===== config.mk =====
export PLATFORM = ihp-sg13g2
export DESIGN_NAME = div_ctrl_flat
export DESIGN_NICKNAME = d
export VERILOG_FILES = /design/src/rtl/div_pkg.sv /design/src/rtl/div_ctrl_if.sv /design/src/rtl/div_fixup.sv /design/src/rtl/div_ctrl.sv /design/src/flat_wrapper.sv
export SDC_FILE = /design/constraint.sdc
export NUM_CORES = 1
export LEC_CHECK = 0
export BUFFER_PORTS_ARGS = -buffer_cell sg13g2_buf_2
export CORE_MARGIN = 20
export CORE_UTILIZATION = 57
export CTS_BUF_LIST = sg13g2_buf_4 sg13g2_buf_8 sg13g2_buf_16
export CTS_CLUSTER_SIZE = 5
export DETAILED_ROUTE_END_ITERATION = 6
export PLACE_DENSITY = 0.83
export SETUP_SLACK_MARGIN = 0.15
export SYNTH_ARGS = -nofsm -noshare
export SYNTH_HDL_FRONTEND = slang
export SYNTH_HIERARCHICAL = 1
export SYNTH_SLANG_ARGS = --single-unit

===== constraint.sdc =====
create_clock -name clk -period 2.4 [get_ports clk]
set_input_delay 0.36 -clock clk [delete_from_list [all_inputs] [get_ports clk]]
set_output_delay 0.36 -clock clk [all_outputs]
set_load 0.01 [all_outputs]

===== src/rtl/div_pkg.sv =====
// Shared types, constants and helpers for the division execute-stage controller.
package div_pkg;

    // Bit 2 = word (W) variant, bit 1 = remainder, bit 0 = unsigned.
    typedef enum logic [2:0] {
        DIV   = 3'd0,
        DIVU  = 3'd1,
        REM   = 3'd2,
        REMU  = 3'd3,
        DIVW  = 3'd4,
        DIVUW = 3'd5,
        REMW  = 3'd6,
        REMUW = 3'd7
    } div_op_t;

    typedef enum logic [1:0] {
        IDLE = 2'd0,
        BUSY = 2'd1,
        DONE = 2'd2
    } ctrl_state_t;

    // Cycles div_valid is held: 1 core load cycle + 65 iteration cycles.
    localparam int DIV_LAT_DEFAULT = 66;

    function automatic logic [63:0] sext32(input logic [31:0] v);
        return {{32{v[31]}}, v};
    endfunction

    function automatic logic is_signed_op(input div_op_t op);
        logic [2:0] code;
        code = op;
        return ~code[0];
    endfunction

    function automatic logic is_rem_op(input div_op_t op);
        logic [2:0] code;
        code = op;
        return code[1];
    endfunction

    function automatic logic is_word_op(input div_op_t op);
        logic [2:0] code;
        code = op;
        return code[2];
    endfunction

endpackage


===== src/rtl/div_ctrl_if.sv =====
// Request/response handshake bundle between the execute stage and div_ctrl.
interface div_ctrl_if;
    import div_pkg::*;

    logic        in_valid;
    logic        in_ready;
    div_op_t     in_op;
    logic [63:0] in_a;
    logic [63:0] in_b;
    logic        out_valid;
    logic        out_ready;
    logic [63:0] out_data;

    // Requester side (execute stage / testbench).
    modport master (
        output in_valid, in_op, in_a, in_b, out_ready,
        input  in_ready, out_valid, out_data
    );

    // Controller side.
    modport slave (
        input  in_valid, in_op, in_a, in_b, out_ready,
        output in_ready, out_valid, out_data
    );

endinterface


===== src/rtl/div_fixup.sv =====
// Post-processing of the unsigned core result: pick quotient or remainder,
// restore the sign, and sign-extend word results.
module div_fixup
    import div_pkg::*;
(
    input  logic [127:0] div_c,
    input  div_op_t      op,
    input  logic         neg_quo,
    input  logic         neg_rem,
    output logic [63:0]  res
);

    logic [63:0] sel;
    logic [63:0] fixed;

    // Select, negate (64-bit wrap) and narrow the core output.
    always_comb begin
        sel   = is_rem_op(op) ? div_c[127:64] : div_c[63:0];
        fixed = (is_rem_op(op) ? neg_rem : neg_quo) ? (64'd0 - sel) : sel;
        res   = is_word_op(op) ? sext32(fixed[31:0]) : fixed;
    end

endmodule


===== src/rtl/div_ctrl.sv =====
// Execute-stage division controller: conditions operands, sequences the external
// unsigned iterative core, resolves divide-by-zero/overflow without the core.
module div_ctrl
    import div_pkg::*;
#(
    parameter int DIV_LAT = DIV_LAT_DEFAULT
) (
    input  logic           clk,
    input  logic           reset,
    input  logic           flush,
    div_ctrl_if.slave      bus,
    output logic           div_valid,
    output logic [63:0]    div_a,
    output logic [63:0]    div_b,
    input  logic [127:0]   div_c
);

    localparam int CNT_W = $clog2(DIV_LAT + 1);
    typedef logic [CNT_W-1:0] cnt_t;

    ctrl_state_t state_q, state_d;
    cnt_t        count_q, count_d;
    div_op_t     op_q, op_d;
    logic        neg_quo_q, neg_quo_d;
    logic        neg_rem_q, neg_rem_d;
    logic [63:0] div_a_q, div_a_d;
    logic [63:0] div_b_q, div_b_d;
    logic [63:0] out_data_q, out_data_d;

    logic        sgn, word, sa, sb, b_zero, ovf, special;
    logic [63:0] a_w, b_w, spec_raw, spec_res, fix_res;

    div_fixup u_fixup (
        .div_c   (div_c),
        .op      (op_q),
        .neg_quo (neg_quo_q),
        .neg_rem (neg_rem_q),
        .res     (fix_res)
    );

    // Width/sign conditioning of the incoming operands and special-case detection.
    always_comb begin
        sgn  = is_signed_op(bus.in_op);
        word = is_word_op(bus.in_op);
        if (word) begin
            a_w = sgn ? sext32(bus.in_a[31:0]) : {32'd0, bus.in_a[31:0]};
            b_w = sgn ? sext32(bus.in_b[31:0]) : {32'd0, bus.in_b[31:0]};
        end else begin
            a_w = bus.in_a;
            b_w = bus.in_b;
        end
        sa      = sgn & a_w[63];
        sb      = sgn & b_w[63];
        b_zero  = (b_w == 64'd0);
        ovf     = sgn && (b_w == {64{1'b1}}) &&
                  (word ? (a_w[31:0] == 32'h8000_0000) : (a_w == 64'h8000_0000_0000_0000));
        special = b_zero | ovf;
        // Divide-by-zero: q = all ones, r = a.  Overflow: q = a, r = 0.
        if (is_rem_op(bus.in_op)) spec_raw = b_zero ? a_w : 64'd0;
        else                      spec_raw = b_zero ? {64{1'b1}} : a_w;
        spec_res = word ? sext32(spec_raw[31:0]) : spec_raw;
    end

    // FSM next state, operand capture and result capture.
    // NOTE: every variable gets its hold value first so no path leaves it unassigned (no latches).
    always_comb begin
        state_d    = state_q;
        count_d    = count_q;
        op_d       = op_q;
        neg_quo_d  = neg_quo_q;
        neg_rem_d  = neg_rem_q;
        div_a_d    = div_a_q;
        div_b_d    = div_b_q;
        out_data_d = out_data_q;
        if (flush) begin
            state_d = IDLE;
            count_d = '0;
        end else begin
            case (state_q)
                IDLE: begin
                    if (bus.in_valid) begin
                        op_d      = bus.in_op;
                        neg_quo_d = sa ^ sb;
                        neg_rem_d = sa;
                        div_a_d   = sa ? (64'd0 - a_w) : a_w;
                        div_b_d   = sb ? (64'd0 - b_w) : b_w;
                        if (special) begin
                            out_data_d = spec_res;
                            state_d    = DONE;
                        end else begin
                            count_d = cnt_t'(DIV_LAT);
                            state_d = BUSY;
                        end
                    end
                end
                BUSY: begin
                    count_d = count_q - cnt_t'(1);
                    if (count_q == cnt_t'(1)) begin
                        out_data_d = fix_res;
                        state_d    = DONE;
                    end
                end
                DONE: begin
                    if (bus.out_ready) state_d = IDLE;
                end
                default: state_d = IDLE;
            endcase
        end
    end

    // State and data registers with synchronous active-low reset.
    // NOTE: sequential state uses non-blocking assignments so all flops update together.
    always_ff @(posedge clk) begin
        if (!reset) begin
            state_q    <= IDLE;
            count_q    <= '0;
            op_q       <= DIV;
            neg_quo_q  <= 1'b0;
            neg_rem_q  <= 1'b0;
            div_a_q    <= '0;
            div_b_q    <= '0;
            out_data_q <= '0;
        end else begin
            state_q    <= state_d;
            count_q    <= count_d;
            op_q       <= op_d;
            neg_quo_q  <= neg_quo_d;
            neg_rem_q  <= neg_rem_d;
            div_a_q    <= div_a_d;
            div_b_q    <= div_b_d;
            out_data_q <= out_data_d;
        end
    end

    assign bus.in_ready  = (state_q == IDLE);
    assign bus.out_valid = (state_q == DONE);
    assign bus.out_data  = out_data_q;
    assign div_valid     = (state_q == BUSY);
    assign div_a         = div_a_q;
    assign div_b         = div_b_q;

endmodule


===== src/flat_wrapper.sv =====
// flat-port wrapper written by rule: the top's interface ports become plain ports
module div_ctrl_flat import div_pkg::*;
#(
    parameter int DIV_LAT = DIV_LAT_DEFAULT
)
  (clk, reset, flush, div_valid, div_a, div_b, div_c, bus_in_valid, bus_in_op, bus_in_a, bus_in_b, bus_out_ready, bus_in_ready, bus_out_valid, bus_out_data);
  div_ctrl_if bus_i ();
  input  logic clk;
  input  logic reset;
  input  logic flush;
  output logic div_valid;
  output logic [63:0] div_a;
  output logic [63:0] div_b;
  input  logic [127:0] div_c;
  input wire logic [$bits(bus_i.in_valid)-1:0] bus_in_valid;
  input wire logic [$bits(bus_i.in_op)-1:0] bus_in_op;
  input wire logic [$bits(bus_i.in_a)-1:0] bus_in_a;
  input wire logic [$bits(bus_i.in_b)-1:0] bus_in_b;
  input wire logic [$bits(bus_i.out_ready)-1:0] bus_out_ready;
  output wire logic [$bits(bus_i.in_ready)-1:0] bus_in_ready;
  output wire logic [$bits(bus_i.out_valid)-1:0] bus_out_valid;
  output wire logic [$bits(bus_i.out_data)-1:0] bus_out_data;
  assign bus_i.in_valid = bus_in_valid;
  assign bus_i.in_op = bus_in_op;
  assign bus_i.in_a = bus_in_a;
  assign bus_i.in_b = bus_in_b;
  assign bus_i.out_ready = bus_out_ready;
  assign bus_in_ready = bus_i.in_ready;
  assign bus_out_valid = bus_i.out_valid;
  assign bus_out_data = bus_i.out_data;
  div_ctrl #(.DIV_LAT(DIV_LAT)) u_core (.clk(clk), .reset(reset), .flush(flush), .bus(bus_i), .div_valid(div_valid), .div_a(div_a), .div_b(div_b), .div_c(div_c));
endmodule

* Word-level counts from Yosys, hierarchy flattened
Index checks and enable logic that the tools add are counted.
** Word-level totals
- Register bits after elaboration :: 206
- Bits of input ports :: 264
- Output and inout bits :: 195
- Logic and storage cells :: 67
** Operators by class
- $add $sub $neg :: 4
- Equal/unequal tests :: 11
- Muxes and demuxes :: 27
- Bitwise logic cells :: 7
- Reduce and logical (&&, ||, !) cells :: 10
** Operator list (count)
- $mux W64 :: 16
- $sub A1 B64 Y64 const A :: 3
- $eq A64 B64 Y1 const B :: 2
- $pmux W64 S2 :: 1
- $logic_not A64 Y1 :: 1
- $eq A32 B32 Y1 const B :: 1
- $mux W7 :: 2
- $pmux W7 S2 :: 1
- $reduce_and A3 Y1 :: 3
- $mux W2 :: 4
- $eq A7 B1 Y1 const B :: 1
- $sub A7 B1 Y7 const B :: 1
- $ne A2 B2 Y1 const B :: 3
- $pmux W2 S3 :: 1
- $reduce_and A5 Y1 :: 1
- $ne A2 B1 Y1 const B :: 2
- $not A1 Y1 :: 3
- $and A1 B1 Y1 :: 2
- $eq A2 B1 Y1 const B :: 1
- $eq A2 B2 Y1 const B :: 1
- $logic_and A1 B1 Y1 :: 2
- $logic_not A2 Y1 :: 1
- $mux W1 :: 2
- $reduce_bool A2 Y1 :: 1
- 3 further kinds :: 3

* Logic depth before layout (Yosys ltp)
Gate-level depths: netlist of the first run.
- Word-level depth :: 9
- Mapped depth :: 16
- Mapped depth without buffers :: 10

* Modules after synthesis
Netlist of the first run, hierarchy kept.
** By module, submodules not included
- div_ctrl :: times used 1, cells each 1989, area an instance 27435.4 um^2, sequential area each 10091.7 um^2
- div_fixup :: times used 1, cells each 465, area an instance 5376.0 um^2, sequential area each 0.0 um^2

* Least setup slack after synthesis of the first run
No wires, ideal clock.
- Path kind :: input to register
- Start point :: input bus_in_b[25]
- End point :: register u_core.out_data_q[39] (netlist: u_core/bus.out_data[39])
- Library setup time :: 118 ps
- Arrival time :: 1905 ps
- Required time :: 2282 ps
- Slack :: 377 ps
- Stages :: 13
- Path buffers :: 6
- Path through :: buf_1 -> or4_1 -> buf_1 -> or4_1 -> buf_1 -> nor3_1 -> nand4_1 -> buf_2 -> a221oi_1 -> buf_4 -> buf_4 -> and3_1 -> mux2_1
** On the way
- Longest elaborated chain between the ends :: 9
- Elaborated cells on any way between the ends :: 16
- Those cells by class :: eq/ne: 2; mux: 9; bitwise: 1; reduce/logical: 4
** Ends and longest elaborated chain
- start: declaration :: line flat_wrapper.sv:18 : input wire logic [$bits(bus_i.in_b)-1:0] bus_in_b;
- $mux W64 :: line div_ctrl.sv:47 : b_w = sgn ? sext32(bus.in_b[31:0]) : {32'd0, bus.in_b[31:0]};
- $mux W64 * :: line div_ctrl.sv:45 : if (word) begin
- $logic_not A64 Y1 :: line div_ctrl.sv:54 : b_zero = (b_w == 64'd0);
- $mux W64 (on tied branches) :: line div_ctrl.sv:60, div_ctrl.sv:59
- $mux W64 :: line div_ctrl.sv:59 : if (is_rem_op(bus.in_op)) spec_raw = b_zero ? a_w : 64'd0;
- $mux W64 :: line div_ctrl.sv:61 : spec_res = word ? sext32(spec_raw[31:0]) : spec_raw;
- $mux W64 :: line div_ctrl.sv:87 : if (special) begin
- $mux W64 :: line div_ctrl.sv:81 : if (bus.in_valid) begin
- $pmux W64 S2 :: line div_ctrl.sv:79 : case (state_q)
- end signal: assignment :: line div_ctrl.sv:131 : out_data_q <= out_data_d;
- end: declaration :: line div_ctrl.sv:28 : logic [63:0] out_data_q, out_data_d;
Every way passes the cells marked *; elsewhere a longest branch is shown, timed or not. The select of a mux whose other input is x is not followed.
A chain may end at the register's enable or synchronous reset.

* Worst setup path in the final report of the first run
- Start point :: register u_core.op_q[1]
- End point :: register u_core.out_data_q[35] (netlist: u_core/bus.out_data[35])
** On the way
- Longest elaborated chain between the ends :: 6
- Elaborated cells on any way between the ends :: 7
- Those cells by class :: add/sub: 1; mux: 6
** Ends and longest elaborated chain
- start: declaration :: line div_ctrl.sv:23 : div_op_t op_q, op_d;
- start signal: assignment :: line div_ctrl.sv:126 : op_q <= op_d;
- $mux W64 :: line div_fixup.sv:18 : sel = is_rem_op(op) ? div_c[127:64] : div_c[63:0];
- $sub A1 B64 Y64 :: line div_fixup.sv:19 : fixed = (is_rem_op(op) ? neg_rem : neg_quo) ? (64'd0 - sel) : sel;
- $mux W64 * :: line div_fixup.sv:19
- $mux W64 * :: line div_fixup.sv:20 : res = is_word_op(op) ? sext32(fixed[31:0]) : fixed;
- via u_core.fix_res[35] :: line div_ctrl.sv:31 : logic [63:0] a_w, b_w, spec_raw, spec_res, fix_res;
- $mux W64 * :: line div_ctrl.sv:98 : if (count_q == cnt_t'(1)) begin
- $pmux W64 S2 * :: line div_ctrl.sv:79
The timed path passes the listed nets; every way through them passes the cells marked *. The select of a mux whose other input is x is not followed.

==> results of run 1 <==
timing repair:
item                       in CTS  in global routing
setup buffers                   7                  9
setup endpoints to repair      22                 35
resized for setup               4                 24
pin swaps                       4                  8
routing by layer:
layer | global-route usage (%) | vias to the layer above
Metal5 | 0 | -
Metal4 | 1.92 | 42
Metal3 | 24.3 | 1349
Metal2 | 38.1 | 9492
Metal1 | - | 9874
worst max-delay path: stages (launching register included):
cell	delay, ps
sg13g2_dfrbpq_2	230
sg13g2_buf_4	130
sg13g2_buf_2	110
sg13g2_a21oi_1	110
sg13g2_nor4_2	260
sg13g2_buf_2	150
sg13g2_nand4_1	100
sg13g2_buf_2	130
sg13g2_buf_1	90
sg13g2_o21ai_1	120
sg13g2_xor2_1	100
sg13g2_o21ai_1	160
sg13g2_nand2b_1	120
sg13g2_and3_1	150
sg13g2_mux2_1	100
sequential cells by signal (all words and copies together) (netlist names):
| signal | flops |
|---|---|
| u_core/count_q | 7 |
| u_core/div_a | 64 |
| u_core/neg_quo_q | 1 |
| u_core/div_b | 64 |
| u_core/neg_rem_q | 1 |
| u_core/op_q | 2 |
| u_core/bus.out_data | 64 |
| u_core/state_q | 2 |
cell type report:
class | instances | area [um^2]
multi-input cells | 1889 | 19400
fillers | 2675 | 15600
flip-flops and latches | 205 | 10000
repair buffers | 783 | 6810
clock buffers | 57 | 2390
tie cells | 205 | 1490
inverters | 50 | 278
power groups by stage:
| stage | clock network, mW | logic, mW | registers (mW) |
|---|---|---|---|
| 2_1_floorplan | 0 | 0.964 | 4.92 |
| 3_3_place_gp | 0 | 1.52 | 4.91 |
| 3_5_place_dp | 0 | 1.56 | 4.91 |
| 4_1_cts | 4.47 | 1.57 | 4.88 |
| 5_1_grt | 4.61 | 1.74 | 4.89 |
| 6_report | 4.47 | 1.62 | 4.88 |
final timing paths:
check | start | slack (ps) | depth (start not counted) | to
setup / recovery | u_core/op_q[1] | 230 | 14 | u_core/bus.out_data[35]
setup reg to reg | u_core/op_q[1] | 230 | 14 | u_core/bus.out_data[35]
hold / removal | bus_out_ready | 280 | 3 | u_core/state_q[1]
hold reg to reg | u_core/div_a[60] | 280 | 2 | u_core/div_a[60]
==> run summary, run 1 <==
The post-detailed-placement cell area is 37800 um^2. The region available for standard cell placement spans 56000 um^2. The routability congestion estimate from global placement is 0.630. The overall routed net length is 98100 um. The top cell types in the final layout, fill and taps aside, are sg13g2_buf_2, sg13g2_buf_1, sg13g2_nor2_1. The reported net switching power is 2.34 mW.

The minimum hold slack is 276 ps. The number of clock sinks seen by CTS came out at 205. The count of nets left with antenna violations once routing finished came out at 0.

Measured along the x axis, the die boundary spans 280 um. Setup slack closes at 230 ps. The largest clock skew in the final design came out at 13.0 ps. After global routing the overflow that remains totals 0.

The TritonCTS clock tree is done. Per report_power, the clock group accounts for 40.8% of the total. The final design utilization came out at 72.2%.

The number of global-route vias before repair is 19509. The first-pass iteration count of the detailed router is 5. CTS built an H-tree with a depth of 3. The area of the mapped netlist is 32700 um^2. The critical-path maximum fanout came out at 7. The number of primary I/O pins came out at 459. The required time at the worst-slack endpoint came out at 2600 ps.

Buffers inserted during clock tree synthesis total 50. After detailed routing, the number of remaining DRC violations is 0. After routing the design area is 40500 um^2. The total number of vias came out at 20757. The critical path arrival is 2370 ps. The total count of hold-check failures in the final report came to 0. The net total in the final layout came out at 3448. After detailed placement, the design holds a cell count of 3116.

The path class of the tightest hold or removal check is in -> reg. No sink is reached through more buffers than the 3 on the longest clock path. The flow ran to the end, and the final reports show no timing, DRC or antenna violations.

STA classifies the critical path endpoint as a flop. At the placement stage, the worst setup path has a slack of 20.8 ps. For this design, the CTS-stage hold fixing added 0 buffers. After detailed routing, the average wire length per cell comes to 30.8 um. The Metal3 layer wire length in the routed design came out at 42600 um. The global-route wire length before repair came out at 142000 um. The all-layer global routing usage is 15.7%. The share of the clock period used by the worst path is 90.4%. After clock tree synthesis, the clock-pin slew on the worst setup and hold paths is 30 ps.

The detailed-routed wire length on Metal4 came out at 9600 um. The gate count of the mapped netlist is 2450. The layout-stage area growth over the synthesis result is 23.6%. The half-perimeter wire length of the detailed placement result is 82100 um.

Row generation in the floorplan step produced 62 rows. The effective utilization at floorplan came out at 58.4%. The maximum number of pins on one net before global-route repair is 9.

The wire length on Metal2 came out at 45600 um. The height of the die came out at 280 um. The total negative slack for setup checks is 0 ps. The transition at the pin with the smallest max-transition slack came out at 511 ps.

The count of max-cap constraint violations is 0. The max-fanout violation count is 0. In the final layout, the share of cells above drive strength 1 is 19.6%. The most common library cell in the layout ignoring fill and taps is sg13g2_buf_2. The number of tap cells inserted came out at 0. The synthesis warning total came out at 5. The cell-internal power came out at 8.63 mW.

Net switching is 21.4% of the power. The worst slew margin relative to its limit came out at 79.6%. The count of non-filler cells in the finished layout is 3189. The part of the power in registers is 44.5%. The top metal layer carrying routed signals is Metal5.

The count of input and output buffers is 458. The post-route minimum period is 2170 ps. The maximum vdd ir drop came out at 9610 uV.

Summed over all cells, the static leakage comes to 1240 nW. The average cell area after synthesis is 13.4 um^2. The number of antenna diodes in the final layout is 0. The post-detailed-route via-to-cell ratio is 6.51.

The die footprint came out at 78200 um^2. The max-slew violation count came out at 0. The maximum frequency from static timing analysis came out at 461 MHz. The final setup violation count is 0. By startpoint and endpoint, the worst setup path is classified as reg -> reg.

The tree is rooted in a sg13g2_buf_8. Setup repair after global routing could not meet its margin everywhere. Summing internal, switching and leakage power gives 11.0 mW. The number of antenna violations at the first check in global routing is 0. The critical path startpoint category is a flop. Power spread over the standard cell area amounts to 271 nW/um^2. The clock reaches the later pin of the worst-skew pair after 320 ps. Per report_power, the combinational group accounts for 14.8% of the total.

The number of DRC violations after detailed-routing iteration 0 is 1697.
No activity file was read; power rests on OpenSTA's default activity.
==> inputs of run 2 (changes only) <==
Settings changed: CORE_UTILIZATION 57 to 30, PLACE_DENSITY 0.83 to default.
==> run summary, run 2 (synthesis gave the netlist of run 1 again) <==
The flow ran to the end, and the final reports show no timing, DRC or antenna violations. The total negative slack for setup checks is 0 ps (unchanged). The overall routed net length came out at 111000 um (+13%). The minimum hold slack is 282 ps (+5.39 ps). The cell-internal power is 8.93 mW (+3.5%).

The kind of critical path is reg -> reg. The total CTS buffers came to 50 (unchanged). The die footprint is 137000 um^2 (+75%).

The worst setup path is captured at a flop. Leaving out fill and tap cells, the most frequent cell in the layout is sg13g2_buf_2. The reg2reg setup slack came out at 230 ps (about the same). The worst slew margin relative to its limit is 74.3% (-5.3 points). The maximum vdd ir drop is 19300 uV (+100%).

The net total in the final layout is 3479 (+0.90%). The share of layout cells above drive strength 1 came out at 19.9% (+0.31 points). The number of clock sinks seen by CTS came out at 205 (unchanged).

The routed length per placed instance was 34.5 um (+12%). The first-pass iteration count of the detailed router came out at 5 (unchanged). The all-layer global routing usage is 10.2% (-5.5 points).

The part of the power in registers was 42.7% (-1.8 points). The TritonCTS clock tree is done. The max-fanout violation count is 0 (unchanged). The critical-path maximum fanout came out at 8 (+1). In this run the clock root is driven by a sg13g2_buf_16. The placed cell count is 3149 (+1.1%). The critical path arrival is 2320 ps (-50 ps). The worst min-delay path category is reg -> reg.

Setup repair after global routing could not meet its margin everywhere. The maximum frequency from static timing analysis came out at 462 MHz (+0.22%). The worst setup path is launched from a flop.

The number of primary I/O pins came out at 459 (unchanged). The number of DRC violations after detailed-routing iteration 0 was 1141 (-33%). The final setup violation count is 0 (unchanged). The total number of vias is 19682 (-5.2%).

The number of tap cells inserted is 0 (unchanged). The share of total power consumed by net switching is 21.8% (+0.48 points). The maximum clock path buffer count is 3 (unchanged). The count of non-filler cells in the finished layout was 3220 (+0.97%). The post-detailed-placement cell area came out at 38200 um^2 (+0.98%). The number of antenna violations at the first check in global routing is 0 (unchanged).

The count of input and output buffers came out at 458 (unchanged). The cell depth of the worst hold path is 2 (-1). The total core area came out at 107000 um^2 (+91%).

The number of DRC violations after detailed routing was 0 (unchanged). The static leakage is 4340 nW (+250%). The top cell types in the final layout, fill and taps aside, are sg13g2_buf_2, sg13g2_buf_1, sg13g2_nor2_1. The half-perimeter wire length of the detailed placement result came out at 94100 um (+15%). The die width is 370 um (+32%). The later-pin clock latency in the skew report came out at 280 ps (-40 ps). The aggregate global routing overflow is 0 (unchanged). The global-route wire length before repair is 156000 um (+9.4%). The routability congestion estimate from global placement is 0.615 (-2.3%). The maximum level of the CTS H-tree is 3 (unchanged). The summed area of non-filler cells in the final layout is 41000 um^2 (+1.5%). The number of global-route vias before repair came out at 19609 (+0.51%). The layout-stage area growth over the synthesis result is 25.4%. The count of max-cap constraint violations was 0 (unchanged). The power density of the placed cells is 278 nW/um^2 (+2.7%). The cell row count came out at 86 (+39%). The post-detailed-route via-to-cell ratio came out at 6.11 (-6.1%). The clock transition time at the flip-flop clock pins of the worst setup and hold paths came out at 30 ps (about the same). The number of antenna repair diodes is 0 (unchanged).

The portion of total power attributed to combinational logic came out at 14.6% (-0.2 points). The capturing point of the worst reg2reg path is u_core/bus.out_data[34]. The critical register-to-register path startpoint is u_core/op_q[1]. The number of nets with antenna violations after routing came out at 0 (unchanged).

The part of the power in the clock network was 42.7% (+1.9 points). The reported net switching power is 2.50 mW (+6.5%). The worst reg-to-reg path cell count is 15 (+1). The post-route minimum period came out at 2170 ps (-4.77 ps). The required time at the worst-slack endpoint came to 2560 ps (-40 ps).

The maximum number of pins on one net before global-route repair came out at 9 (unchanged). The largest clock skew in the final design is 10.8 ps (-2.29 ps). The max-slew violation count was 0 (unchanged). The worst hold path begins at u_core/div_b[35]. The total count of hold-check failures in the final report came out at 0 (unchanged). The transition at the pin with the smallest max-transition slack is 645 ps (+134 ps). The share of the clock period used by the worst path is 90.2% (-0.20 points). The effective utilization at floorplan is 30.5% (-28 points). The worst hold path terminates at u_core/div_b[35].

The number of buffers added to fix hold violations after cts came out at 0 (unchanged). The height of the die is 370 um (+32%).
==> run 2: power by group through the flow <==
stage | clock [mW] | combinational, mW | sequential, mW
5_1_grt | 5.08 | 1.82 | 4.89
3_5_place_dp | 0 | 1.63 | 4.92
4_1_cts | 4.92 | 1.64 | 4.88
2_1_floorplan | 0 | 0.964 | 4.92
6_report | 4.88 | 1.67 | 4.88
3_3_place_gp | 0 | 1.62 | 4.91
==> run 2: through the flow <==
stage | utilization [%] | setup WS (ps) | total power, mW
floorplan | - | 377 | 5.89
global placement | 35.6 | 36.3 | 6.53
detailed placement | 35.6 | 32.3 | 6.54
CTS | 38.1 | 184 | 11.4
global route | 38.3 | 102 | 11.8
finish | 38.3 | 235 | 11.4
==> run 2: worst max path at each step <==
stage | slack (ps) | cells after the start | from | to
floorplan | 380 | 13 | bus_in_b[25] | u_core/bus.out_data[39]
global placement | 40 | 13 | div_c[3] | u_core/bus.out_data[53]
detailed placement | 30 | 13 | div_c[3] | u_core/bus.out_data[53]
CTS | 180 | 15 | u_core/op_q[1] | u_core/bus.out_data[49]
global route | 100 | 17 | u_core/op_q[1] | u_core/bus.out_data[51]
finish | 230 | 15 | u_core/op_q[1] | u_core/bus.out_data[34]
==> run 2: worst max-delay path: stages (launching register included) <==
cell and delay [ps]:
sg13g2_dfrbpq_1 190, sg13g2_buf_8 100, sg13g2_buf_8 80, sg13g2_buf_2 110, sg13g2_nor2b_1 140, sg13g2_a21oi_2 90
sg13g2_nor4_2 220, sg13g2_and4_1 230, sg13g2_or3_2 120, sg13g2_nand3_1 120, sg13g2_buf_8 120, sg13g2_buf_1 110
sg13g2_o21ai_1 50, sg13g2_nand2b_2 110, sg13g2_and3_1 150, sg13g2_mux2_1 110
==> run 2: area by class of cell <==
| type | count | area, um^2 |
|---|---|---|
| Clock buffer | 57 | 2590 |
| Fill cell | 6985 | 66200 |
| Inverter | 50 | 278 |
| Multi-Input combinational cell | 1889 | 19500 |
| Sequential cell | 205 | 10000 |
| Tie cell | 205 | 1490 |
| Timing Repair Buffer | 814 | 7170 |
==> run 2: what timing repair did <==
action	4_1_cts	5_1_grt
resized for setup	4	26
setup buffers	4	10
endpoints found under the setup margin	7	40
pin swaps	5	21
==> run 2: per-layer routing <==
metal,up-vias,routed length [um],global-route usage [%]
Metal5,-,290,0.0470
Metal3,633,56200,18.6
Metal1,9938,-,-
Metal4,18,4370,0.273
Metal2,9093,50400,21.9
==> inputs of run 3 (changes only) <==
==> constraint.sdc (replaced) <==
create_clock -name clk -period 2.4 [get_ports clk]
set_input_delay 0.72 -clock clk [delete_from_list [all_inputs] [get_ports clk]]
set_output_delay 0.72 -clock clk [all_outputs]
set_load 0.01 [all_outputs]
==> run summary, run 3 (synthesis gave the netlist of run 1 again) <==
The count of max-cap constraint violations was 0 (unchanged). The die footprint is 137000 um^2 (unchanged). The total number of vias was 20397 (+3.6%).

The maximum level of the CTS H-tree came out at 3 (unchanged). The routed length per placed instance came out at 32.9 um (-4.8%). The later-pin clock latency in the skew report came to 280 ps (about the same). The setup path with the least slack is of type in -> reg. The number of antenna repair diodes is 0 (unchanged). Leaving out fill and tap cells, the most frequent cell in the layout is sg13g2_buf_2.

The global-route wire length before repair came to 160000 um (+2.8%). The number of clock sinks seen by CTS came out at 205 (unchanged). The signal on the critical path passes through buf_2, buf_1, nand4_1, nor4_1, buf_1, nand4_1, a21o_2, a21oi_2, o21ai_1, buf_4, buf_2, mux2_1. The placed cell count was 3346 (+6.3%).

The number of tap cells inserted is 0 (unchanged). The aggregate global routing overflow is 0 (unchanged). The largest stage delay on the critical path came to 250 ps (+20 ps). The number of DRC violations after detailed routing came out at 0 (unchanged).

The clock transition time at the flip-flop clock pins of the worst setup and hold paths came to 20 ps (about the same). The flow ran to the end, and the final reports show no timing, DRC or antenna violations. The maximum clock path buffer count came out at 3 (unchanged). The number of DRC violations after detailed-routing iteration 0 is 1200 (+5.2%). The required time at the worst-slack endpoint came out at 2560 ps (about the same). The total core area is 107000 um^2 (unchanged). The post-place setup slack is -218 ps (-250 ps). The max-slew violation count came out at 0 (unchanged). The transition at the pin with the smallest max-transition slack is 357 ps (-288 ps). The post-detailed-route via-to-cell ratio came out at 5.96 (-2.5%). The count of non-filler cells in the finished layout is 3424 (+6.3%).

The number of primary I/O pins came out at 459 (unchanged). The cell type of the slowest stage on the worst timing path is sg13g2_nor4_1. The critical-path maximum fanout came to 6 (-2).

The worst setup path is captured at a flop. The power density of the placed cells is 267 nW/um^2 (-4.0%). The final worst-path setup slack is 177 ps (-57.5 ps). TritonCTS built the clock tree. The critical path arrival was 2380 ps (+60 ps).

In the layout the commonest cells are sg13g2_buf_2, sg13g2_buf_1, sg13g2_nor2_1. The largest clock skew in the final design is 10.4 ps (-0.357 ps). The maximum frequency from static timing analysis was 450 MHz (-2.6%). The number of inserted filler cells in the final layout came to 6883 (-1.5%). The routability congestion estimate from global placement is 0.615 (about the same).

The final setup violation count came out at 0 (unchanged). The number of buffers added to fix hold violations after cts is 0 (unchanged). The maximum vdd ir drop is 7940 uV (-59%). The post-route minimum period came out at 2220 ps (+57.5 ps). The max-fanout violation count was 0 (unchanged). The worst slew margin relative to its limit was 85.8% (+12 points). The share of layout cells above drive strength 1 is 20.6% (+0.74 points). The area growth from synthesis to layout is 31.6%. The count of input and output buffers is 458 (unchanged).

The cell row count came to 86 (unchanged). The net total in the final layout is 3683 (+5.9%). The minimum hold slack came out at 282 ps (+0.360 ps). The height of the die was 370 um (unchanged). The tightest min-delay check is of the reg -> reg type. The first-pass iteration count of the detailed router was 5 (unchanged). The effective utilization at floorplan came out at 30.5% (unchanged). The cell depth of the worst hold path came out at 2 (unchanged). The overall routed net length is 113000 um (+1.2%). The static leakage came out at 4250 nW (-2.2%).

The share of the clock period used by the worst path was 92.6% (+2.4 points). The number of global-route vias before repair came out at 20669 (+5.4%). The tree is rooted in a sg13g2_buf_16. The half-perimeter wire length of the detailed placement result was 96000 um (+2.0%). The all-layer global routing usage was 10.4% (+0.23 points). The total CTS buffers is 50 (unchanged).

The worst reg-to-reg path cell count came to 16 (+1). Setup repair after global routing could not meet its margin everywhere. The number of antenna violations at the first check in global routing came out at 0 (unchanged). The total count of hold-check failures in the final report is 0 (unchanged). The die width is 370 um (unchanged). The number of nets with antenna violations after routing was 0 (unchanged).

The critical path startpoint category is an input pin. The maximum number of pins on one net before global-route repair came to 9 (unchanged).
## run 3: changes by cell type in the layout (fill, tap and decap cells not counted), sizes merged
cell / previous run / this run
buf: 871 / 1075
## run 3: area by class of cell
type                       count  area, um^2  share of cell area (%)
multi-input combinational   1889       19500                    45.3
sequential                   205       10000                    23.3
timing repair buffer        1018        9180                    21.3
clock buffer                  57        2590                    6.00
tie                          205        1490                    3.45
inverter                      50         278                   0.645
## run 3: stage by stage
stage | instance area, um^2 | util (%) | setup TNS [ps] | power [mW]
final | 43100 | 40.2 | 0 | 11.5
after global placement | 40000 | 37.3 | -5310 | 6.61
after detailed placement | 40000 | 37.3 | -6690 | 6.62
after global routing | 43100 | 40.2 | 0 | 11.9
after CTS | 42600 | 39.8 | 0 | 11.5
after floorplan | 34300 | - | 0 | 5.89
## run 3: worst paths after layout
path,slack [ps],from,endpoint
max,180,bus_in_b[24],u_core/bus.out_data[31]
min,280,u_core/div_b[52],u_core/div_b[52]
max reg2reg,290,u_core/op_q[1],u_core/bus.out_data[46]
min reg2reg,280,u_core/div_b[52],u_core/div_b[52]
## run 3: worst max-delay path: cells and delay by family
| family | cells | cell delay (ps) |
|---|---|---|
| mux | 1 | 150 |
| compound gates | 3 | 430 |
| buf+inv | 5 | 560 |
| simple gates | 3 | 520 |
## run 3: timing repair
item,4_1_cts,5_1_grt
setup endpoints to repair,15,56
setup buffers,0,21
pin swaps,0,26
gates resized for setup,3,36
## run 3: report_power, final
part	internal [mW]	switching [mW]	total, mW
clock	3.44	1.43	4.87
combinational	0.734	1.02	1.76
sequential	4.82	0.0589	4.88
## run 3: layer usage
layer	up-vias	global-route usage (%)	wire, um
Metal5	-	0	127
Metal4	13	0.264	4240
Metal3	636	19.3	57800
Metal2	9391	22.2	50500
Metal1	10357	-	-
